[src/rtl/dmem_pkg.sv]
// Shared types for the data-memory store buffer.
//   sb_state_t : drain/refill FSM states
//   sb_entry_t : one store-buffer entry at the default 32-bit width
//   ptr_w()    : pointer width for a given entry count
package dmem_pkg;

  function automatic int ptr_w(input int depth);
    return (depth > 1) ? $clog2(depth) : 1;
  endfunction

  localparam int SB_N     = 32;
  localparam int SB_DEPTH = 4;
  localparam int SB_PTR_W = ptr_w(SB_DEPTH);

  typedef enum logic [1:0] {IDLE, WR, RD, RDONE} sb_state_t;

  typedef struct packed {
    logic            valid;
    logic [SB_N-3:0] waddr;  // word address, byte offset dropped
    logic [SB_N-1:0] data;
  } sb_entry_t;

endpackage

[src/rtl/dmem_store_buffer_fifo.sv]
// store_fifo: in-order circular store buffer.
//   push/push_waddr/push_data : enqueue at tail
//   pop                        : retire head
//   cw_en/cw_idx/cw_data       : overwrite data of an existing entry
//   lk_waddr -> lk_hit/lk_idx/lk_data/lk_is_head : youngest-match lookup
//   head_waddr/head_data, count : head entry view and occupancy (0..DEPTH)
module store_fifo
  import dmem_pkg::*;
#(
  parameter int n     = 32,
  parameter int DEPTH = 4
) (
  input  logic                      clk,
  input  logic                      rst_n,
  input  logic                      push,
  input  logic [n-3:0]              push_waddr,
  input  logic [n-1:0]              push_data,
  input  logic                      pop,
  input  logic                      cw_en,
  input  logic [ptr_w(DEPTH)-1:0]   cw_idx,
  input  logic [n-1:0]              cw_data,
  input  logic [n-3:0]              lk_waddr,
  output logic                      lk_hit,
  output logic [ptr_w(DEPTH)-1:0]   lk_idx,
  output logic [n-1:0]              lk_data,
  output logic                      lk_is_head,
  output logic [n-3:0]              head_waddr,
  output logic [n-1:0]              head_data,
  output logic [ptr_w(DEPTH):0]     count
);
  localparam int PW = ptr_w(DEPTH);
  localparam int CW = PW + 1;

  logic [DEPTH-1:0]          valid_q, valid_d;
  logic [DEPTH-1:0][n-3:0]   waddr_q, waddr_d;
  logic [DEPTH-1:0][n-1:0]   data_q,  data_d;
  logic [PW-1:0]             head_q,  head_d;
  logic [PW-1:0]             tail_q,  tail_d;
  logic [CW-1:0]             count_q, count_d;
  logic [PW-1:0]             scan;

  always_comb begin
    valid_d = valid_q;
    waddr_d = waddr_q;
    data_d  = data_q;
    head_d  = head_q;
    tail_d  = tail_q;
    if (cw_en) data_d[cw_idx] = cw_data;
    if (pop) begin
      valid_d[head_q] = 1'b0;
      head_d          = head_q + PW'(1);
    end
    if (push) begin
      valid_d[tail_q] = 1'b1;
      waddr_d[tail_q] = push_waddr;
      data_d[tail_q]  = push_data;
      tail_d          = tail_q + PW'(1);
    end
    count_d = count_q + CW'(push) - CW'(pop);
  end

  // Scan oldest to youngest; the last match seen is the youngest.
  always_comb begin
    lk_hit  = 1'b0;
    lk_idx  = head_q;
    lk_data = '0;
    scan    = '0;
    for (int i = 0; i < DEPTH; i++) begin
      scan = head_q + PW'(i);
      if (valid_q[scan] && waddr_q[scan] == lk_waddr) begin
        lk_hit  = 1'b1;
        lk_idx  = scan;
        lk_data = data_q[scan];
      end
    end
  end

  assign lk_is_head = (lk_idx == head_q);
  assign head_waddr = waddr_q[head_q];
  assign head_data  = data_q[head_q];
  assign count      = count_q;

  always_ff @(posedge clk or negedge rst_n) begin
    if (!rst_n) begin
      valid_q <= '0;
      waddr_q <= '0;
      data_q  <= '0;
      head_q  <= '0;
      tail_q  <= '0;
      count_q <= '0;
    end else begin
      valid_q <= valid_d;
      waddr_q <= waddr_d;
      data_q  <= data_d;
      head_q  <= head_d;
      tail_q  <= tail_d;
      count_q <= count_d;
    end
  end

endmodule

[src/rtl/dmem_store_buffer.sv]
// dmem_store_buffer: data-memory front end with a posted store buffer.
//   memwrite/memread/addr/writedata : datapath request (store wins if both)
//   readdata/stall                  : load result and datapath hold
//   buf_empty                       : nothing buffered and no write in flight
//   mem_req/mem_we/mem_addr/mem_wdata, mem_rdata/mem_ack : memory handshake
// Build option STORE_COALESCE_EN: a store matching a buffered non-head entry
// overwrites that entry instead of allocating one (and never stalls).
module dmem_store_buffer
  import dmem_pkg::*;
#(
  parameter int n     = 32,
  parameter int DEPTH = 4
) (
  input  logic         clk,
  input  logic         reset,
  input  logic         memwrite,
  input  logic         memread,
  input  logic [n-1:0] addr,
  input  logic [n-1:0] writedata,
  output logic [n-1:0] readdata,
  output logic         stall,
  output logic         buf_empty,
  output logic         mem_req,
  output logic         mem_we,
  output logic [n-1:0] mem_addr,
  output logic [n-1:0] mem_wdata,
  input  logic [n-1:0] mem_rdata,
  input  logic         mem_ack
);
  localparam int PW = ptr_w(DEPTH);
  localparam int CW = PW + 1;

  sb_state_t    state_q, state_d;
  logic         mem_req_q, mem_req_d;
  logic         mem_we_q, mem_we_d;
  logic [n-1:0] mem_addr_q, mem_addr_d;
  logic [n-1:0] mem_wdata_q, mem_wdata_d;
  logic [n-1:0] rdata_q, rdata_d;

  logic          st, ld, full, coal, push, pop, load_miss;
  logic [n-3:0]  waddr, head_waddr;
  logic [n-1:0]  head_data, lk_data;
  logic          lk_hit, lk_is_head;
  logic [PW-1:0] lk_idx;
  logic [CW-1:0] count;
  logic          unused_bits;

  assign st    = memwrite;
  assign ld    = memread & ~memwrite;
  assign waddr = addr[n-1:2];
  assign full  = (count == CW'(DEPTH));

`ifdef STORE_COALESCE_EN
  assign coal        = st & lk_hit & ~lk_is_head;
  assign unused_bits = ^addr[1:0];
`else
  assign coal        = 1'b0;
  assign unused_bits = ^{addr[1:0], lk_is_head};
`endif

  // Full is judged on the pre-pop count, so a same-cycle drain ack does not
  // let the store in; it is taken on the retry.
  assign push      = st & ~full & ~coal;
  assign pop       = (state_q == WR) & mem_req_q & mem_ack;
  assign load_miss = ld & ~lk_hit & (state_q != RDONE);
  assign stall     = (st & full & ~coal) | load_miss;
  assign readdata  = (ld & lk_hit) ? lk_data : rdata_q;
  assign buf_empty = (count == '0) && (state_q != WR);

  assign mem_req   = mem_req_q;
  assign mem_we    = mem_we_q;
  assign mem_addr  = mem_addr_q;
  assign mem_wdata = mem_wdata_q;

  store_fifo #(.n(n), .DEPTH(DEPTH)) u_fifo (
    .clk        (clk),
    .rst_n      (reset),
    .push       (push),
    .push_waddr (waddr),
    .push_data  (writedata),
    .pop        (pop),
    .cw_en      (coal),
    .cw_idx     (lk_idx),
    .cw_data    (writedata),
    .lk_waddr   (waddr),
    .lk_hit     (lk_hit),
    .lk_idx     (lk_idx),
    .lk_data    (lk_data),
    .lk_is_head (lk_is_head),
    .head_waddr (head_waddr),
    .head_data  (head_data),
    .count      (count)
  );

  // In WR/RD a low mem_req_q marks the bubble cycle after a completed
  // transaction; the next request is launched from there.
  always_comb begin
    state_d     = state_q;
    mem_req_d   = mem_req_q;
    mem_we_d    = mem_we_q;
    mem_addr_d  = mem_addr_q;
    mem_wdata_d = mem_wdata_q;
    rdata_d     = rdata_q;
    case (state_q)
      IDLE: begin
        if (load_miss) begin
          state_d    = RD;
          mem_req_d  = 1'b1;
          mem_we_d   = 1'b0;
          mem_addr_d = {waddr, 2'b00};
        end else if (count != '0) begin
          state_d     = WR;
          mem_req_d   = 1'b1;
          mem_we_d    = 1'b1;
          mem_addr_d  = {head_waddr, 2'b00};
          mem_wdata_d = head_data;
        end else if (push) begin
          // Empty buffer: the store being enqueued is the head next cycle.
          state_d     = WR;
          mem_req_d   = 1'b1;
          mem_we_d    = 1'b1;
          mem_addr_d  = {waddr, 2'b00};
          mem_wdata_d = writedata;
        end
      end
      WR: begin
        if (!mem_req_q) begin
          mem_req_d   = 1'b1;
          mem_we_d    = 1'b1;
          mem_addr_d  = {head_waddr, 2'b00};
          mem_wdata_d = head_data;
        end else if (mem_ack) begin
          mem_req_d = 1'b0;
          if (load_miss)                   state_d = RD;
          else if (count > CW'(1) || push) state_d = WR;
          else                             state_d = IDLE;
        end
      end
      RD: begin
        if (!mem_req_q) begin
          mem_req_d  = 1'b1;
          mem_we_d   = 1'b0;
          mem_addr_d = {waddr, 2'b00};
        end else if (mem_ack) begin
          mem_req_d = 1'b0;
          rdata_d   = mem_rdata;
          state_d   = RDONE;
        end
      end
      RDONE:   state_d = IDLE;
      default: state_d = IDLE;
    endcase
  end

  always_ff @(posedge clk or negedge reset) begin
    if (!reset) begin
      state_q     <= IDLE;
      mem_req_q   <= 1'b0;
      mem_we_q    <= 1'b0;
      mem_addr_q  <= '0;
      mem_wdata_q <= '0;
      rdata_q     <= '0;
    end else begin
      state_q     <= state_d;
      mem_req_q   <= mem_req_d;
      mem_we_q    <= mem_we_d;
      mem_addr_q  <= mem_addr_d;
      mem_wdata_q <= mem_wdata_d;
      rdata_q     <= rdata_d;
    end
  end

endmodule

[config.mk]
export PLATFORM = asap7
export DESIGN_NAME = dmem_store_buffer
export DESIGN_NICKNAME = d
export VERILOG_FILES = /design/src/rtl/dmem_pkg.sv /design/src/rtl/dmem_store_buffer_fifo.sv /design/src/rtl/dmem_store_buffer.sv
export SDC_FILE = /design/constraint.sdc
export NUM_CORES = 1
export LEC_CHECK = 0
export BUFFER_PORTS_ARGS = -buffer_cell BUFx2_ASAP7_75t_R
export CAP_MARGIN = 30
export CORE_ASPECT_RATIO = 1.5
export CORE_MARGIN = 2
export CORE_UTILIZATION = 62
export CORNER = WC
export DETAILED_ROUTE_END_ITERATION = 10
export GPL_TIMING_DRIVEN = 0
export PLACE_DENSITY = 0.91
export SLEW_MARGIN = 5
export SYNTH_ARGS = -nofsm -noshare
export SYNTH_HDL_FRONTEND = slang
export SYNTH_SLANG_ARGS = --single-unit
[constraint.sdc]
# times in ps, capacitances in fF
create_clock -name clk -period 1080 [get_ports clk]
set_input_delay 162 -clock clk [delete_from_list [all_inputs] [get_ports clk]]
set_output_delay 162 -clock clk [all_outputs]
set_load 1 [all_outputs]
[asap7_excerpts/config.mk]
# From asap7/config.mk (excerpt)
# The design's config.mk overrides what is set with ?=.
export DONT_USE_CELLS          = *x1p*_ASAP7* *xp*_ASAP7*
export DONT_USE_CELLS          += SDF* ICG*
export MIN_ROUTING_LAYER       ?= M2
export MIN_CLK_ROUTING_LAYER   ?= M4
export MAX_ROUTING_LAYER       ?= M7
[asap7_excerpts/tech.lef]
# From asap7/lef/asap7_tech_1x_201209.lef (excerpt)
LAYER M1
  TYPE ROUTING ;
  DIRECTION VERTICAL ;
  PITCH 0.036 ;
  WIDTH 0.018 ;
END M1
LAYER M2
  TYPE ROUTING ;
  DIRECTION HORIZONTAL ;
  WIDTH 0.018 ;
  PITCH 0.045 0.036 ;
END M2
LAYER M3
  TYPE ROUTING ;
  DIRECTION VERTICAL ;
  PITCH 0.036 ;
  WIDTH 0.018 ;
END M3
LAYER M4
  TYPE ROUTING ;
  DIRECTION HORIZONTAL ;
  PITCH 0.048 ;
  WIDTH 0.024 ;
END M4
LAYER M5
  TYPE ROUTING ;
  DIRECTION VERTICAL ;
  PITCH 0.048 ;
  WIDTH 0.024 ;
END M5
LAYER M6
  TYPE ROUTING ;
  DIRECTION HORIZONTAL ;
  PITCH 0.064 ;
  WIDTH 0.032 ;
END M6
LAYER M7
  TYPE ROUTING ;
  DIRECTION VERTICAL ;
  PITCH 0.064 ;
  WIDTH 0.032 ;
  TYPE ROUTING ;
  DIRECTION VERTICAL ;
END M7
# From asap7/lef/asap7sc7p5t_28_R_1x_220121a.lef (excerpt)
SITE asap7sc7p5t
  CLASS CORE ;
  SIZE 0.054 BY 0.270 ;
END asap7sc7p5t
[asap7_excerpts/setRC.tcl]
# From asap7/setRC.tcl (excerpt)
# kohm/um and fF/um, for estimates until the routed wires are extracted.
set_layer_rc -layer M2 -resistance 4.62311E-02 -capacitance 1.84542E-01
set_layer_rc -layer M3 -resistance 3.63251E-02 -capacitance 1.53955E-01
set_layer_rc -layer M4 -resistance 2.03083E-02 -capacitance 1.89434E-01
set_layer_rc -layer M5 -resistance 1.93005E-02 -capacitance 1.71593E-01
set_layer_rc -layer M6 -resistance 1.18619E-02 -capacitance 1.76146E-01
set_layer_rc -layer M7 -resistance 1.25311E-02 -capacitance 1.47030E-01
set_wire_rc -signal -resistance 3.23151E-02 -capacitance 1.73323E-01
set_wire_rc -clock -resistance 5.13971E-02 -capacitance 1.44549E-01
[asap7_excerpts/cells.lib]
/* Parts of the Liberty data used for synthesis and timing (excerpt, values as in the source).
   Cells: for some kinds of gate, the type with the most instances after synthesis (run 1). It also
   covers part of the worst setup path after synthesis (run 1). Some of that path's arcs have their
   delay table, with only the index points near the path's slews and loads. Where several tables fit
   an arc's edges, the slowest sets its delay; tables that set no delay on this path are left out.
   Further tables are examples, with their first few index points only. All files have the units and
   conditions of the first. Everything else is left out. */
/* asap7/lib/NLDM/asap7sc7p5t_AO_RVT_SS_nldm_211120.lib.gz */
library (asap7sc7p5t_AO_RVT_SS_nldm_211120) {
  delay_model : table_lookup;
  capacitive_load_unit (1,ff);
  leakage_power_unit : "1pW";
  time_unit : "1ps";
  voltage_unit : "1V";
  input_threshold_pct_fall : 50;
  input_threshold_pct_rise : 50;
  nom_temperature : 100;
  nom_voltage : 0.63;
  output_threshold_pct_fall : 50;
  output_threshold_pct_rise : 50;
  slew_lower_threshold_pct_fall : 10;
  slew_lower_threshold_pct_rise : 10;
  slew_upper_threshold_pct_fall : 90;
  slew_upper_threshold_pct_rise : 90;
  operating_conditions (PVT_0P63V_100C) {
    process : 1;
    temperature : 100;
    voltage : 0.63;
  }
  lu_table_template (delay_template_7x7_x1) {
    variable_1 : input_net_transition;
    variable_2 : total_output_net_capacitance;
  }
  power_lut_template (power_template_7x7_x1) {
    variable_1 : input_transition_time;
    variable_2 : total_output_net_capacitance;
  }
  cell (AO21x1_ASAP7_75t_R) {
    area : 0.08748;
    leakage_power () {
      value : 1595.57;
    }
    pin (Y) {
      direction : output;
      function : "(A1 * A2) + (B)";
      timing () {
        related_pin : "A2";
        timing_sense : positive_unate;
        timing_type : combinational;
        cell_rise (delay_template_7x7_x1) {
          index_1 ("10, 20");
          index_2 ("0.72, 1.44");
          values ( \
            "25.9485, 31.1672", \
            "29.2245, 34.4322" \
          );
        }
      }
      internal_power () {
        related_pin : "B";
        when : "(!A1 * !A2)";
        rise_power (power_template_7x7_x1) {
          index_1 ("5, 10, 20");
          index_2 ("0.72, 1.44, 2.88");
          values ( \
            "0.0825674, 0.085276, 0.087346", \
            "0.0801757, 0.0829891, 0.0852547", \
            "0.0757783, 0.0782676, 0.0810863" \
          );
        }
      }
    }
    pin (A1) {
      direction : input;
      capacitance : 0.514506;
      rise_capacitance : 0.514506;
      fall_capacitance : 0.50706;
    }
    pin (A2) {
      direction : input;
      capacitance : 0.528252;
      rise_capacitance : 0.528014;
      fall_capacitance : 0.528252;
    }
    pin (B) {
      direction : input;
      capacitance : 0.529141;
      rise_capacitance : 0.525341;
      fall_capacitance : 0.529141;
    }
  }
}
/* asap7/lib/NLDM/asap7sc7p5t_INVBUF_RVT_SS_nldm_220122.lib.gz */
library (asap7sc7p5t_INVBUF_RVT_SS_nldm_211120) {
  lu_table_template (delay_template_7x7_x1) {
    variable_1 : input_net_transition;
    variable_2 : total_output_net_capacitance;
  }
  cell (BUFx2_ASAP7_75t_R) {
    area : 0.0729;
    pin (Y) {
      direction : output;
      function : "A";
      timing () {
        related_pin : "A";
        timing_sense : positive_unate;
        timing_type : combinational;
        cell_rise (delay_template_7x7_x1) {
          index_1 ("40, 80, 160");
          index_2 ("2.88, 5.76");
          values ( \
            "41.9959, 51.6744", \
            "52.3365, 62.1418", \
            "66.7068, 76.5867" \
          );
        }
      }
    }
    pin (A) {
      direction : input;
      capacitance : 0.5065;
      rise_capacitance : 0.5065;
      fall_capacitance : 0.506375;
    }
  }
}
/* asap7/lib/NLDM/asap7sc7p5t_OA_RVT_SS_nldm_211120.lib.gz */
library (asap7sc7p5t_OA_RVT_SS_nldm_211120) {
  lu_table_template (delay_template_7x7_x1) {
    variable_1 : input_net_transition;
    variable_2 : total_output_net_capacitance;
  }
  cell (OA211x2_ASAP7_75t_R) {
    area : 0.11664;
    pin (Y) {
      direction : output;
      function : "(A1 * B * C) + (A2 * B * C)";
      timing () {
        related_pin : "A1";
        timing_sense : positive_unate;
        timing_type : combinational;
        cell_fall (delay_template_7x7_x1) {
          index_1 ("20, 40, 80");
          index_2 ("1.44, 2.88");
          values ( \
            "52.2261, 58.3237", \
            "56.8861, 62.9885", \
            "65.9658, 72.1268" \
          );
        }
      }
    }
    pin (A1) {
      direction : input;
      capacitance : 0.452518;
      rise_capacitance : 0.450054;
      fall_capacitance : 0.452518;
    }
    pin (A2) {
      direction : input;
      capacitance : 0.481403;
      rise_capacitance : 0.481403;
      fall_capacitance : 0.480953;
    }
    pin (B) {
      direction : input;
      capacitance : 0.364942;
      rise_capacitance : 0.364942;
      fall_capacitance : 0.359935;
    }
    pin (C) {
      direction : input;
      capacitance : 0.375156;
      rise_capacitance : 0.375156;
      fall_capacitance : 0.368269;
    }
  }
  cell (OA21x2_ASAP7_75t_R) {
    area : 0.10206;
    pin (Y) {
      direction : output;
      function : "(A1 * B) + (A2 * B)";
      timing () {
        related_pin : "B";
        timing_sense : positive_unate;
        timing_type : combinational;
        when : "(A1 * !A2)";
        cell_rise (delay_template_7x7_x1) {
          index_1 ("40, 80, 160");
          index_2 ("1.44, 2.88, 5.76");
          values ( \
            "40.1875, 45.9779, 56.11", \
            "48.4416, 54.4008, 64.7197", \
            "60.4605, 66.692, 77.1917" \
          );
        }
      }
    }
    pin (A1) {
      direction : input;
      capacitance : 0.513005;
      rise_capacitance : 0.508331;
      fall_capacitance : 0.513005;
    }
    pin (A2) {
      direction : input;
      capacitance : 0.542924;
      rise_capacitance : 0.542924;
      fall_capacitance : 0.542145;
    }
    pin (B) {
      direction : input;
      capacitance : 0.531608;
      rise_capacitance : 0.531608;
      fall_capacitance : 0.525547;
    }
  }
  cell (OA31x2_ASAP7_75t_R) {
    area : 0.2187;
    pin (Y) {
      direction : output;
      function : "(A1 * B1) + (A2 * B1) + (A3 * B1)";
      timing () {
        related_pin : "A3";
        timing_sense : positive_unate;
        timing_type : combinational;
        cell_rise (delay_template_7x7_x1) {
          index_1 ("20, 40, 80, 160");
          index_2 ("1.44, 2.88, 5.76");
          values ( \
            "40.6946, 46.8246, 57.309", \
            "47.346, 53.4093, 63.8644", \
            "58.6115, 64.9018, 75.5056", \
            "74.6963, 81.337, 92.1461" \
          );
        }
      }
    }
    pin (A1) {
      direction : input;
      capacitance : 0.82115;
      rise_capacitance : 0.811199;
      fall_capacitance : 0.82115;
    }
    pin (A2) {
      direction : input;
      capacitance : 0.825409;
      rise_capacitance : 0.817764;
      fall_capacitance : 0.825409;
    }
    pin (A3) {
      direction : input;
      capacitance : 1.00409;
      rise_capacitance : 1.00409;
      fall_capacitance : 1.00095;
    }
    pin (B1) {
      direction : input;
      capacitance : 0.466158;
      rise_capacitance : 0.466158;
      fall_capacitance : 0.460457;
    }
  }
}
/* asap7/lib/NLDM/asap7sc7p5t_SEQ_RVT_SS_nldm_220123.lib */
library (asap7sc7p5t_SEQ_RVT_SS_nldm_220123) {
  lu_table_template (delay_template_7x7) {
    variable_1 : input_net_transition;
    variable_2 : total_output_net_capacitance;
  }
  power_lut_template (passive_power_template_7x1) {
    variable_1 : input_transition_time;
  }
  cell (DFFASRHQNx1_ASAP7_75t_R) {
    area : 0.37908;
    leakage_power () {
      value : 4004.39;
    }
    pin (QN) {
      direction : output;
      function : "IQN";
      timing () {
        related_pin : "CLK";
        timing_sense : non_unate;
        timing_type : rising_edge;
        cell_fall (delay_template_7x7) {
          index_1 ("5, 10");
          index_2 ("2.88, 5.76");
          values ( \
            "103.894, 124.444", \
            "105.75, 126.286" \
          );
        }
      }
    }
    pin (CLK) {
      direction : input;
      capacitance : 0.433982;
      rise_capacitance : 0.433982;
      fall_capacitance : 0.433396;
      internal_power () {
        when : "(!D * !RESETN * !SETN * !QN)";
        rise_power (passive_power_template_7x1) {
          index_1 ("5, 10, 20");
          values ( \
            "0.212268, 0.210696, 0.208206" \
          );
        }
      }
    }
    pin (D) {
      direction : input;
      capacitance : 0.527811;
      rise_capacitance : 0.527811;
      fall_capacitance : 0.521693;
    }
    pin (RESETN) {
      direction : input;
      capacitance : 0.704025;
      rise_capacitance : 0.704025;
      fall_capacitance : 0.701066;
    }
    pin (SETN) {
      direction : input;
      capacitance : 1.02641;
      rise_capacitance : 1.02641;
      fall_capacitance : 1.0259;
    }
    ff (IQN,IQNN) {
      clear : "!SETN";
      clocked_on : "CLK";
      next_state : "!D";
      preset : "!RESETN";
    }
  }
}
/* asap7/lib/NLDM/asap7sc7p5t_SIMPLE_RVT_SS_nldm_211120.lib.gz */
library (asap7sc7p5t_SIMPLE_RVT_SS_nldm_211120) {
  lu_table_template (delay_template_7x7_x1) {
    variable_1 : input_net_transition;
    variable_2 : total_output_net_capacitance;
  }
  cell (AND2x2_ASAP7_75t_R) {
    area : 0.08748;
    leakage_power () {
      value : 2258.46;
    }
    pin (Y) {
      direction : output;
      function : "(A * B)";
    }
    pin (A) {
      direction : input;
      capacitance : 0.447496;
      rise_capacitance : 0.447496;
      fall_capacitance : 0.437154;
    }
    pin (B) {
      direction : input;
      capacitance : 0.490388;
      rise_capacitance : 0.489888;
      fall_capacitance : 0.490388;
    }
  }
  cell (AND3x1_ASAP7_75t_R) {
    area : 0.08748;
    pin (Y) {
      direction : output;
      function : "(A * B * C)";
      timing () {
        related_pin : "A";
        timing_sense : positive_unate;
        timing_type : combinational;
        cell_rise (delay_template_7x7_x1) {
          index_1 ("20, 40, 80, 160");
          index_2 ("2.88, 5.76");
          values ( \
            "52.4902, 71.4648", \
            "58.3239, 77.2968", \
            "67.7861, 86.8712", \
            "81.1003, 100.238" \
          );
        }
      }
    }
    pin (A) {
      direction : input;
      capacitance : 0.548668;
      rise_capacitance : 0.547046;
      fall_capacitance : 0.548668;
    }
    pin (B) {
      direction : input;
      capacitance : 0.511133;
      rise_capacitance : 0.511133;
      fall_capacitance : 0.501984;
    }
    pin (C) {
      direction : input;
      capacitance : 0.510343;
      rise_capacitance : 0.510343;
      fall_capacitance : 0.499426;
    }
  }
}
# The excerpt's cells in the synthesized netlist (run 1)
synth_cells_by_type:
  columns: ["cell_type", "count", "total_area_um2"]
  rows:
  - ["AO21x1", 645, 56.425]
  - ["AND2x2", 358, 31.318]
  - ["DFFASRHQNx1", 357, 135.332]
  - ["BUFx2", 263, 19.173]
  - ["OA211x2", 145, 16.913]
  - ["OA21x2", 125, 12.758]
  - ["AND3x1", 52, 4.549]
  - ["OA31x2", 4, 0.875]
  - ["types not in the excerpt (37)", 1580, 160.876]
  - ["all cells", 3529, 438.216]

# Slew, load and delay along the worst setup path after synthesis (run 1)
# OpenSTA, ideal clock, no wires.
synth_path_start:
  path_kind: "register -> output"
  launch_clk_at_ps: 0.0
synth_path_arcs:
  columns: ["cell_type", "pins", "edge_in_out", "input_slew_ps", "fanout", "output_load_fF", "cell_delay_ps", "t_out_ps"]
  rows:
  - ["DFFASRHQNx1", "CLK->QN", "rise->fall", 0.0, 4, 3.40, 105.8, 105.8]
  - ["BUFx3", "A->Y", "fall->fall", 65.0, 10, 4.59, 50.7, 156.4]
  - ["BUFx3", "A->Y", "fall->fall", 24.5, 10, 5.43, 40.0, 196.5]
  - ["BUFx3", "A->Y", "fall->fall", 25.5, 10, 5.32, 40.2, 236.7]
  - ["OA211x2", "A1->Y", "fall->fall", 25.2, 2, 1.59, 54.1, 290.7]
  - ["AOI21x1", "B->Y", "fall->rise", 25.3, 1, 0.43, 18.7, 309.5]
  - ["AND5x1", "D->Y", "rise->rise", 21.3, 1, 0.43, 59.6, 369.1]
  - ["AND5x1", "D->Y", "rise->rise", 21.5, 1, 0.51, 60.2, 429.3]
  - ["AND4x1", "B->Y", "rise->rise", 22.6, 4, 2.27, 58.1, 487.4]
  - ["AND3x1", "A->Y", "rise->rise", 44.1, 6, 3.99, 66.6, 554.1]
  - ["OA31x2", "A3->Y", "rise->rise", 64.8, 8, 4.43, 66.2, 620.3]
  - ["BUFx2", "A->Y", "rise->rise", 41.5, 10, 5.32, 50.6, 670.8]
  - ["OA21x2", "B->Y", "rise->rise", 43.5, 1, 0.53, 37.2, 708.1]
  - ["AO21x1", "A2->Y", "rise->rise", 13.5, 1, 1.00, 29.1, 737.2]
synth_path_end:
  arrival_time_ps: 737.2
  t_required_ps: 918.0
  slack_ps: 180.8

==> results of run 1 <==
[path summary, 6_finish.rpt]
| kind | slack, ps | startpoint | endpoint |
|---|---|---|---|
| min | 23 | reset | u_fifo.data_q[9]$_DFFE_PN0P_ |
| max | -45 | u_fifo.head_q[0]$_DFFE_PN0P_ | readdata[8] |
| max in group asynchronous | 753 | reset | u_fifo.waddr_q[94]$_DFFE_PN0P_ |
| min reg2reg | 102 | mem_wdata[3]$_DFFE_PN0P_ | mem_wdata[3]$_DFFE_PN0P_ |
| max reg2reg | 79 | u_fifo.head_q[1]$_DFFE_PN0P_ | mem_wdata[0]$_DFFE_PN0P_ |
| min in group clk | 50 | mem_rdata[30] | rdata_q[30]$_DFFE_PN0P_ |
[synth_stat cells (23+ instances only)]
cell and count:
AO31x2 32, AND4x1 36, AO21x1 645, NAND2x1 231, BUFx2 263, DFFASRHQNx1 357, AOI21x1 65, OR3x1 29
BUFx3 52, OAI22x1 41, AO22x1 40, AOI22x1 31, OR4x1 62, NOR2x1 312, OA211x2 145, XNOR2x2 56
AND3x1 52, OA21x2 125, INVx1 202, OAI21x1 81, AND2x2 358, OR2x2 143, OR5x1 23
[per-stage QoR]
| step | instance area, sq um | util (%) | power (mW) | instances | hold WS [ps] |
|---|---|---|---|---|---|
| global placement | 475 | 67.6 | 2.91 | 4315 | 102 |
| detailed placement | 477 | 68.0 | 2.93 | 4321 | 102 |
| CTS | 498 | 71.0 | 3.24 | 4391 | 19.3 |
| finish | 503 | 71.7 | 3.36 | 4424 | 23.5 |
| global route | 503 | 71.7 | 3.40 | 4424 | 15.0 |
| floorplan | 454 | - | 2.49 | 3886 | 91.0 |
[critical path, cell delays in order (launching register included)]
cell and delay, ps:
DFFASRHQNx1 128, INVx2 47, BUFx6f 48, BUFx12f 39, BUFx12f 33, AOI211x1 25, OR3x1 64, AOI22x1 32
AND4x2 69, AND3x1 45, AND3x4 54, OA31x2 64, BUFx6f 40, BUFx12f 32, NOR2x1 16, AO21x1 37
BUFx2 32
[power groups by stage]
stage	logic, mW	registers [mW]	clock network [mW]
5_1_grt	2.47	0.691	0.238
4_1_cts	2.33	0.679	0.228
6_report	2.45	0.685	0.229
3_3_place_gp	2.22	0.686	0
3_5_place_dp	2.24	0.683	0
2_1_floorplan	1.84	0.657	0
[layer usage]
metal	track usage, %	share of wire [%]	wire length [um]
M7	1.46	1.4	232
M4	5.92	16	2580
M2	33.8	22	3580
M6	0.0769	0.64	103
M5	13.6	12	1890
M3	39.7	48	7610
[cell families (layout without fill, tap and decap cells)]
group | count (synthesis) | after routing | share of synthesized area [%]
AND/OR/NAND/NOR | 1285 | 1285 | 26.6
buffers and inverters | 531 | 828 | 7.93
other | 2 | 359 | 0.0200
XOR/XNOR | 69 | 69 | 2.53
AO/OA/AOI/OAI | 1283 | 1284 | 32.0
flip-flops | 357 | 357 | 30.9
adder cells (fa/ha/maj) | 2 | 2 | 0.0765
[repair_timing]
action,CTS,global route
gates cloned,7,6
gates resized for setup,248,80
pin swaps,27,22
setup endpoints to repair,33,33
setup buffers,30,28
[layout make-up]
cell class	count	share of cell area, %
Multi-Input combinational cell	2640	53.7
Sequential cell	357	26.9
Buffer	323	6.75
Timing Repair Buffer	264	4.59
Tie cell	359	3.12
Inverter	203	1.78
Tap cell	240	1.39
Clock buffer	24	1.36
Clock inverter	14	0.379
[registers in the layout, indices dropped and copies added, names as in the netlist]
name,cells
u_fifo.head_q,2
mem_req,1
rdata_q,32
u_fifo.waddr_q,120
mem_wdata,32
u_fifo.count,3
state_q,2
u_fifo.tail_q,2
u_fifo.data_q,128
mem_we,1
u_fifo.valid_q,4
mem_addr,30
==> run_results.csv, run 1 <==
group,metric,value,unit
run_status,violations,"negative setup slack",
yosys,synth_area_per_cell,0.124,sq um
grt,grt_usage,19.1,%
yosys,ys_top_cells_by_area,"DFFASRHQNx1 (31%), AO21x1 (13%), AND2x2 (7.1%)",
yosys,syn_inst,3529,
grt,grt_pass1_vias,34700,
floorplanning,die-area,940,sq um
setup_path,end_kind,"output pin",
routing,num_vias,40100,
setup_path,cp.required,918,ps
min_path,hold_class,"in2async",
grt,grt_first_pass_wirelength,21900,um
floorplanning,ioPinCount,201,
clock_network,cts_tree,"done",
grt,gr-total-overflow,0,
clock_network,cts_root_buf,"BUFx8",
power,combPwrFrac,72.8,%
setup_path,critPathMaxFanout,10,
cells_and_area,diodes,0,
routing,firstDrtPassIters,8,
timing,worst_pin_slew,167,ps
cells_and_area,multi_input_area,271,sq um
routing,drc,0,
timing,slew_viol_final,0,
clock_network,hold_buffers,0,
timing,finalHoldViolations,0,
cells_and_area,drive_gt1_share,38.7,%
routing,wl_per_cell,3.62,um
timing,rsz0062_at_grt,"true",
routing,initialDrtViolationCount,1238,
setup_path,reg2regPathDepth,16,
setup_path,startpoint_type,"register",
yosys,synth_top_area_share,30.9,%
cells_and_area,layout_common_cells,"AO21x1 (608), BUFx2 (420), DFFASRHQNx1 (357), TIEHIx1 (357), AND2x2 (354)",
yosys,ys_types,45,
grt,grt_max_degree,66,
power,p_int,1.84,mW
clock_network,cts_buffers,21,
timing,fin_crit_sh,104,%
clock_network,max-clock-path-buffers,3,
yosys,synth_seq_cells,357,
floorplanning,core,702,sq um
cells_and_area,fill_cells,3402,
setup_path,critPathKind,"reg2out",
routing,ant_nets,0,
power,ir_worst_vdd,0.00391,V
power,power_density,6670,nW/um^2
yosys,ys_seq_area_share,30.9,%
placed_design,place_congestion,0.897,
placed_design,dpl.hpwl,12400,um
timing,clock_skew,18.6,ps
timing,setup_tns,-1256,ps
cells_and_area,fin_nets,4271,
routing,totalWireLength,16000,um
power,pwr-share-clk,6.8,%
cells_and_area,final_common_cell,"AO21x1",
placed_design,portBuffers,189,
clock_network,clkLatencyLatePin,143,ps
run_status,status,"finished with violations",
yosys,synth_warnings,1,
power,leakage,5300,nW
setup_path,crit_arrival,963,ps
flow_run,cap_violations,0,
power,pwr-share-seq,20.4,%
floorplanning,rows,120,
floorplanning,die_width,25.7,um
cells_and_area,area_delta_synth_final,14.9,%
timing,setup_violations,32,
clock_network,cts_sinks,357,
timing,slew_headroom,47.9,%
clock_network,cts.clk_slew.worst_paths,26,ps
yosys,synth_area,438,sq um
floorplanning,start_util,62.5,%
yosys,yosysTopAreaCell,"DFFASRHQNx1",
yosys,async_flop_share,100,%
power,p_sw_share,45.0,%
timing,max_freq,889,MHz
cells_and_area,seqCellArea,135,sq um
timing,layout_setup_ws,-45.5,ps
floorplanning,dieHeight,36.6,um
timing,period_minus_slack,1125,ps
routing,via_per_inst,9.07,
yosys,ys.flop_type,"DFFASRHQNx1",
power,netSwitchingPower,1.51,mW
clock_network,htree_levels,1,
placed_design,pre_cts_ws,-51.4,ps
Note: power is estimated with default switching activity, not from simulation.
==> run 2: changes to the inputs <==
- ABC_AREA: default -> 1
- CORE_UTILIZATION: 62 -> 63
- PLACE_DENSITY: 0.91 -> 0.92
==> run 2 against run 1 <==
Against the previous run:
- the flow still finishes with violations (negative setup slack)
- synthesized cell count up 20%
- total power up 19%
- register-to-register slack better by 51 ps
- die area increased by 8.6%
- largest power group unchanged
- clock power fell by 2%
- design area rose by 11%
- non-clock buffer count grew 8
- hold slack improved by 3.2 ps
==> run_results.csv, run 2 <==
group,metric,value,unit
run_status,status,"finished with violations",
run_status,violations,"negative setup slack",
yosys,async_flop_share,100,%
routing,via_per_inst,8.29,
placed_design,pre_cts_ws,46.3,ps
power,p_int,1.93,mW
setup_path,end_kind,"output pin",
setup_path,r2r_start,"u_fifo.head_q[1]$_DFFE_PN0P_",
floorplanning,rows,125,
setup_path,max_stage_delay,118,ps
yosys,synth_area_per_cell,0.116,sq um
yosys,ys_types,42,
setup_path,critPathKind,"reg2out",
cells_and_area,fin_nets,4993,
floorplanning,die_width,26.8,um
placed_design,placed_cells,5009,
clock_network,cts_tree,"done",
clock_network,htree_levels,1,
grt,grt_max_degree,66,
clock_network,cts_sinks,357,
cells_and_area,largest_register_ffs,128,
grt,grt_pass1_vias,38200,
setup_path,crit_arrival,955,ps
timing,period_minus_slack,1117,ps
cells_and_area,reg_top3,"u_fifo.data_q (128), u_fifo.waddr_q (120)",
floorplanning,dieHeight,38.1,um
clock_network,cts_root_buf,"BUFx8",
setup_path,cp_num_buf_inv,7,
clock_network,max-clock-path-buffers,3,
timing,fin_crit_sh,103,%
placed_design,dpl.hpwl,12700,um
routing,firstDrtPassIters,5,
power,leakage,5560,nW
cells_and_area,top_register,"u_fifo.data_q",
routing,wl_per_cell,3.20,um
routing,initialDrtViolationCount,1140,
timing,clock_skew,16.6,ps
setup_path,cp.required,918,ps
cells_and_area,area_delta_synth_final,14.1,%
yosys,ys_top_cells_by_area,"DFFASRHQNx1 (28%), NOR2x1 (15%), AO21x1 (10%)",
power,power_density,7140,nW/um^2
yosys,syn_inst,4224,
yosys,yosysTopAreaCell,"DFFASRHQNx1",
cells_and_area,final_common_cell,"NOR2x1",
power,netSwitchingPower,2.05,mW
cells_and_area,drive_gt1_share,22.7,%
clock_network,cts.clk_slew.worst_paths,24,ps
setup_path,critPathMaxFanout,10,
power,combPwrFrac,76.4,%
floorplanning,die-area,1020,sq um
cells_and_area,final_core_util,73.0,%
timing,slew_viol_final,0,
cells_and_area,diodes,0,
placed_design,portBuffers,173,
grt,grt_usage,18.6,%
yosys,synth_most_common_cell,"NOR2x1",
setup_path,crit_top_cell,"BUFx6f",
setup_path,startpoint_type,"register",
clock_network,cts_buffers,21,
cells_and_area,fill_cells,3577,
yosys,ys_seq_area_share,27.6,%
setup_path,cpMaxStageDelayCell,"DFFASRHQNx1",
yosys,synth_area,490,sq um
yosys,ys.flop_type,"DFFASRHQNx1",
power,ir_worst_vdd,0.00285,V
timing,rsz0062_at_grt,"true",
routing,drc,0,
clock_network,clkLatencyLatePin,140,ps
yosys,synth_seq_cells,357,
setup_path,cp-startpoint,"u_fifo.head_q[1]$_DFFE_PN0P_",
routing,ant_nets,0,
timing,finalHoldViolations,0,
floorplanning,start_util,64.0,%
timing,worst_pin_slew,223,ps
yosys,synth_warnings,1,
cells_and_area,layout_common_cells,"NOR2x1 (821), AO21x1 (573), NAND2x1 (516)",
cells_and_area,instances_no_fill,5155,
min_path,hold_class,"in2async",
floorplanning,ioPinCount,201,
routing,totalWireLength,16500,um
timing,layout_setup_ws,-37.1,ps
timing,max_freq,895,MHz
timing,setup_violations,33,
power,pwr-share-seq,18.0,%
clock_network,hold_buffers,0,
power,pwr-share-clk,5.6,%
setup_path,path_delay_family,"buffers and inverters",
routing,num_vias,42700,
grt,grt_first_pass_wirelength,23000,um
placed_design,place_congestion,0.790,
yosys,synthTopCellsByCount,"NOR2x1 (835), AO21x1 (573), NAND2x1 (572)",
flow_run,cap_violations,0,
grt,gr-total-overflow,0,
timing,slew_headroom,30.4,%
power,p_sw_share,51.5,%
setup_path,crit_chain,"BUFx6f -> BUFx3 -> BUFx6f -> NAND3x1 -> NAND2x1 -> AO21x1 -> OR4x1 -> NOR2x1 -> AND2x2 -> NAND2x2 -> BUFx6f -> NAND2x2 -> OAI21x1 -> BUFx6f -> BUFx12f -> NAND2x2 -> OAI21x1 -> BUFx3",
yosys,synth_top_area_share,27.6,%
floorplanning,core,765,sq um
==> run 2: changes by cell type after synthesis, sizes merged, moves of 36 or more <==
cell   delta
AO21     -72
NOR2    +524
INV     +109
OR4      -55
AND2     -85
AOI21   +271
OAI21   +241
XNOR2    -53
AO22     -36
NAND2   +340
OR2      -89
OA21     -88
OA211   -143
==> run 2: metal layers <==
metal	global-route usage (%)	routed length, um
M2	31.5	3680
M3	40.0	8130
M4	5.67	2430
M5	13.9	2040
M6	0.0183	81
M7	0.524	117
==> run 2: power by group through the flow <==
| stage | combinational (mW) | clock (mW) | sequential [mW] |
|---|---|---|---|
| after floorplan | 2.30 | 0 | 0.681 |
| after global placement | 2.72 | 0 | 0.717 |
| after detailed placement | 2.76 | 0 | 0.714 |
| after CTS | 2.88 | 0.224 | 0.712 |
| after global routing | 3.09 | 0.233 | 0.725 |
| final | 3.05 | 0.225 | 0.718 |
==> run 2: stage by stage <==
step | area, sq um | total power, mW | hold slack (ps) | TNS (ps)
floorplan | 505 | 2.99 | 79.6 | 0
global placement | 525 | 3.44 | 83.5 | -65782
detailed placement | 527 | 3.47 | 84.4 | 0
CTS | 551 | 3.81 | 27.5 | -605
global route | 559 | 4.05 | 27.9 | -1091
finish | 559 | 3.99 | 26.7 | -904
==> run 2: logic make-up (layout without fill, tap and decap cells) <==
family | Yosys count | count (layout) | synth area share, %
and+or+nand+nor | 1904 | 1904 | 35.3
adders and majority gates | 1 | 1 | 0.0417
AOI/OAI and AO/OA | 1311 | 1311 | 27.9
DFF | 357 | 357 | 27.6
other | 2 | 359 | 0.0179
xor gates and xnor gates | 29 | 29 | 0.950
buffers and inverters | 620 | 944 | 8.15
==> run 2: worst register-to-register path, stage by stage (launching register included) <==
cell and delay (ps):
DFFASRHQNx1 118, BUFx6f 50, BUFx3 57, BUFx6f 62, NAND3x1 77, BUFx2 65, AOI21x1 22, NOR2x1 29
NOR3x1 36, NAND2x1 35, NOR2x1 25, NAND2x1 33, OAI21x1 40, NOR3x2 42, NAND2x1 34, NAND2x1 31
BUFx6f 45, BUFx3 71, AO21x1 41
==> run 2: worst paths after layout <==
check,end,slack (ps),depth (start not counted)
min in group clk,rdata_q[26]$_DFFE_PN0P_,52,2
worst min register to register,mem_we$_DFFE_PN0P_,84,1
worst max-delay path,readdata[7],-37,18
worst max register to register,mem_wdata[17]$_DFFE_PN0P_,130,18
worst min-delay path,mem_wdata[9]$_DFFE_PN0P_,27,1
max in group asynchronous,mem_addr[10]$_DFFE_PN0P_,760,4
==> run 2: final cells by class <==
class,instances,area (sq um),area share [%]
multi-input combinational,3245,319,57.0
sequential,357,135,24.2
buffer,308,33.5,6.00
timing repair buffer,287,25.6,4.58
tie,359,15.7,2.81
inverter,312,14.0,2.50
tap,250,7.29,1.31
clock buffer,23,6.68,1.20
clock inverter,14,2.03,0.363
==> run 2: repair_timing <==
action,CTS,global route
endpoints found under the setup margin,32,33
gates resized for setup,228,89
endpoints found under the hold margin,0,0
gates cloned,11,5
pin swaps,56,38
setup buffers,58,36
==> run 3: changes to the inputs <==
- ABC_AREA: 1 -> default
- CORE_UTILIZATION: 63 -> 62
- MAX_ROUTING_LAYER: default -> M5
- PLACE_DENSITY: 0.92 -> 0.91
==> run 3 against run 2 <==
Against the previous run:
- the run still ends with negative setup slack unresolved
- non-clock buffer count fell by 1
- register-to-register slack got worse by 41 ps
- global-route usage rose by 7.1 points
- first-iteration DRC count rose by 3.2%
- fmax fell by 1.6%
- clock power rose by 2%
- largest power group unchanged
==> run_results.csv, run 3 (synthesis gave the netlist of run 1 again) <==
group,metric,value,unit
flow_run,cap_violations,0,
routing,via_per_inst,9.04,
power,leakage,5230,nW
timing,period_minus_slack,1135,ps
floorplanning,core,702,sq um
cells_and_area,drive_gt1_share,38.6,%
timing,max_freq,881,MHz
routing,initialDrtViolationCount,1176,
cells_and_area,layout_common_cells,"AO21x1 (612), BUFx2 (427), AND2x2 (357), DFFASRHQNx1 (357), TIEHIx1 (357)",
setup_path,end_kind,"output pin",
cells_and_area,diodes,0,
floorplanning,start_util,62.5,%
power,p_int,1.84,mW
timing,layout_setup_ws,-54.7,ps
setup_path,crit_arrival,973,ps
grt,grt_usage,25.8,%
clock_network,cts_root_buf,"BUFx8",
timing,fin_crit_sh,105,%
clock_network,cts_sinks,357,
timing,rsz0062_at_grt,"true",
clock_network,clkLatencyLatePin,142,ps
placed_design,dpl.hpwl,12800,um
setup_path,r2r_start,"u_fifo.head_q[0]$_DFFE_PN0P_",
power,ir_worst_vdd,0.00391,V
clock_network,htree_levels,1,
setup_path,critPathMaxFanout,10,
setup_path,reg2regPathDepth,15,
setup_path,critPathKind,"reg2out",
clock_network,cts_tree,"done",
clock_network,max-clock-path-buffers,3,
power,combPwrFrac,72.9,%
timing,slew_viol_final,0,
min_path,hold_class,"in2async",
grt,grt_pass1_vias,34100,
floorplanning,die-area,940,sq um
timing,slew_headroom,49.4,%
grt,grt_max_degree,68,
routing,ant_nets,0,
cells_and_area,top_register,"u_fifo.data_q",
clock_network,cts_buffers,20,
run_status,status,"finished with violations",
setup_path,rr_endpoint,"mem_wdata[1]$_DFFE_PN0P_",
cells_and_area,area_delta_synth_final,14.5,%
clock_network,cts.clk_slew.worst_paths,28,ps
power,pwr-share-clk,6.8,%
setup_path,cp.required,918,ps
floorplanning,ioPinCount,201,
cells_and_area,final_core_util,71.5,%
routing,wl_per_cell,3.72,um
timing,finalHoldViolations,0,
cells_and_area,seqCellArea,135,sq um
timing,setup_tns,-1539,ps
cells_and_area,fill_cells,3524,
placed_design,place_congestion,0.960,
floorplanning,die_width,25.7,um
cells_and_area,largest_register_ffs,128,
setup_path,reg2reg_slack,89,ps
cells_and_area,reg_top3,"u_fifo.data_q (128), u_fifo.waddr_q (120)",
grt,gr-total-overflow,0,
cells_and_area,final_common_cell,"AO21x1",
routing,drc,0,
power,pwr-share-seq,20.3,%
floorplanning,rows,120,
power,power_density,6720,nW/um^2
timing,setup_violations,32,
timing,worst_pin_slew,162,ps
power,netSwitchingPower,1.53,mW
run_status,violations,"negative setup slack",
placed_design,portBuffers,189,
setup_path,startpoint_type,"register",
grt,grt_first_pass_wirelength,22600,um
cells_and_area,multi_input_area,270,sq um
floorplanning,dieHeight,36.6,um
timing,holdWs,21.0,ps
power,p_sw_share,45.2,%
cells_and_area,fin_nets,4276,
routing,firstDrtPassIters,7,
routing,num_vias,40000,
routing,totalWireLength,16500,um
timing,clock_skew,17.1,ps
run 3: changes by cell type in the layout (fill, tap and decap cells not counted), moves of 89 or more:
cell	before	now
NOR2x1	821	306
NAND2x1	516	222
AOI21x1	336	65
OAI21x1	322	81
OA211x2	2	145
INVx1	302	201
OR2x2	54	143
run 3: worst max-delay path by stage:
stage	end	slack (ps)	startpoint	cells past startpoint
after CTS	readdata[31]	-20	u_fifo.head_q[1]$_DFFE_PN0P_	16
after global routing	readdata[9]	-48	u_fifo.head_q[1]$_DFFE_PN0P_	17
final	readdata[0]	-55	u_fifo.head_q[0]$_DFFE_PN0P_	15
after global placement	u_fifo.waddr_q[38]$_DFFE_PN0P_	-216	reset	1
after floorplan	readdata[10]	181	u_fifo.head_q[1]$_DFFE_PN0P_	13
after detailed placement	readdata[27]	-64	u_fifo.head_q[1]$_DFFE_PN0P_	14
run 3: area by class of cell:
class	instances	area share, %
buffer	323	6.56
clock buffer	25	1.39
clock inverter	11	0.279
inverter	203	1.78
multi-input combinational	2639	53.9
sequential	357	27.0
tap	240	1.39
tie	359	3.13
timing repair buffer	271	4.63
run 3: timing repair:
action | in CTS | in global routing
resized for setup | 236 | 68
gates cloned | 6 | 4
pin swaps | 29 | 20
hold buffers | 0 | 0
setup buffers | 41 | 26
setup endpoints to repair | 33 | 33
run 3: worst max-delay path, stage by stage, from the launching register on:
cell         delay, ps
DFFASRHQNx1         99
BUFx6f              41
BUFx4f              42
BUFx3               59
BUFx4f              57
BUFx4f              54
AOI211x1            51
AND4x1              71
AND4x1              66
AO22x2              43
OA31x2              62
BUFx6f              45
BUFx12f             35
NOR2x1              19
AO21x1              36
BUFx2               33
run 3: layer usage:
| metal | part of all wire, % | routed length [um] | global-route usage (%) |
|---|---|---|---|
| M2 | 23 | 3870 | 35.8 |
| M3 | 50 | 8270 | 43.6 |
| M4 | 16 | 2580 | 5.38 |
| M5 | 11 | 1760 | 11.7 |
| M6 | 0 | 0 | - |
| M7 | 0 | 0 | - |
run 3: power by group through the flow:
stage	Sequential (mW)	Clock, mW	Combinational [mW]
floorplan	0.657	0	1.84
global placement	0.687	0	2.24
detailed placement	0.685	0	2.26
CTS	0.680	0.227	2.35
global route	0.692	0.237	2.48
finish	0.685	0.229	2.46
run 3: stage by stage:
stage               power, mW  std cells  instance area, sq um  worst slack, ps
floorplan                2.49       3886                   454              181
global placement         2.93       4315                   475             -216
detailed placement       2.94       4320                   477            -63.7
CTS                      3.25       4399                   497            -19.8
global route             3.41       4428                   502            -48.5
finish                   3.37       4428                   502            -54.7
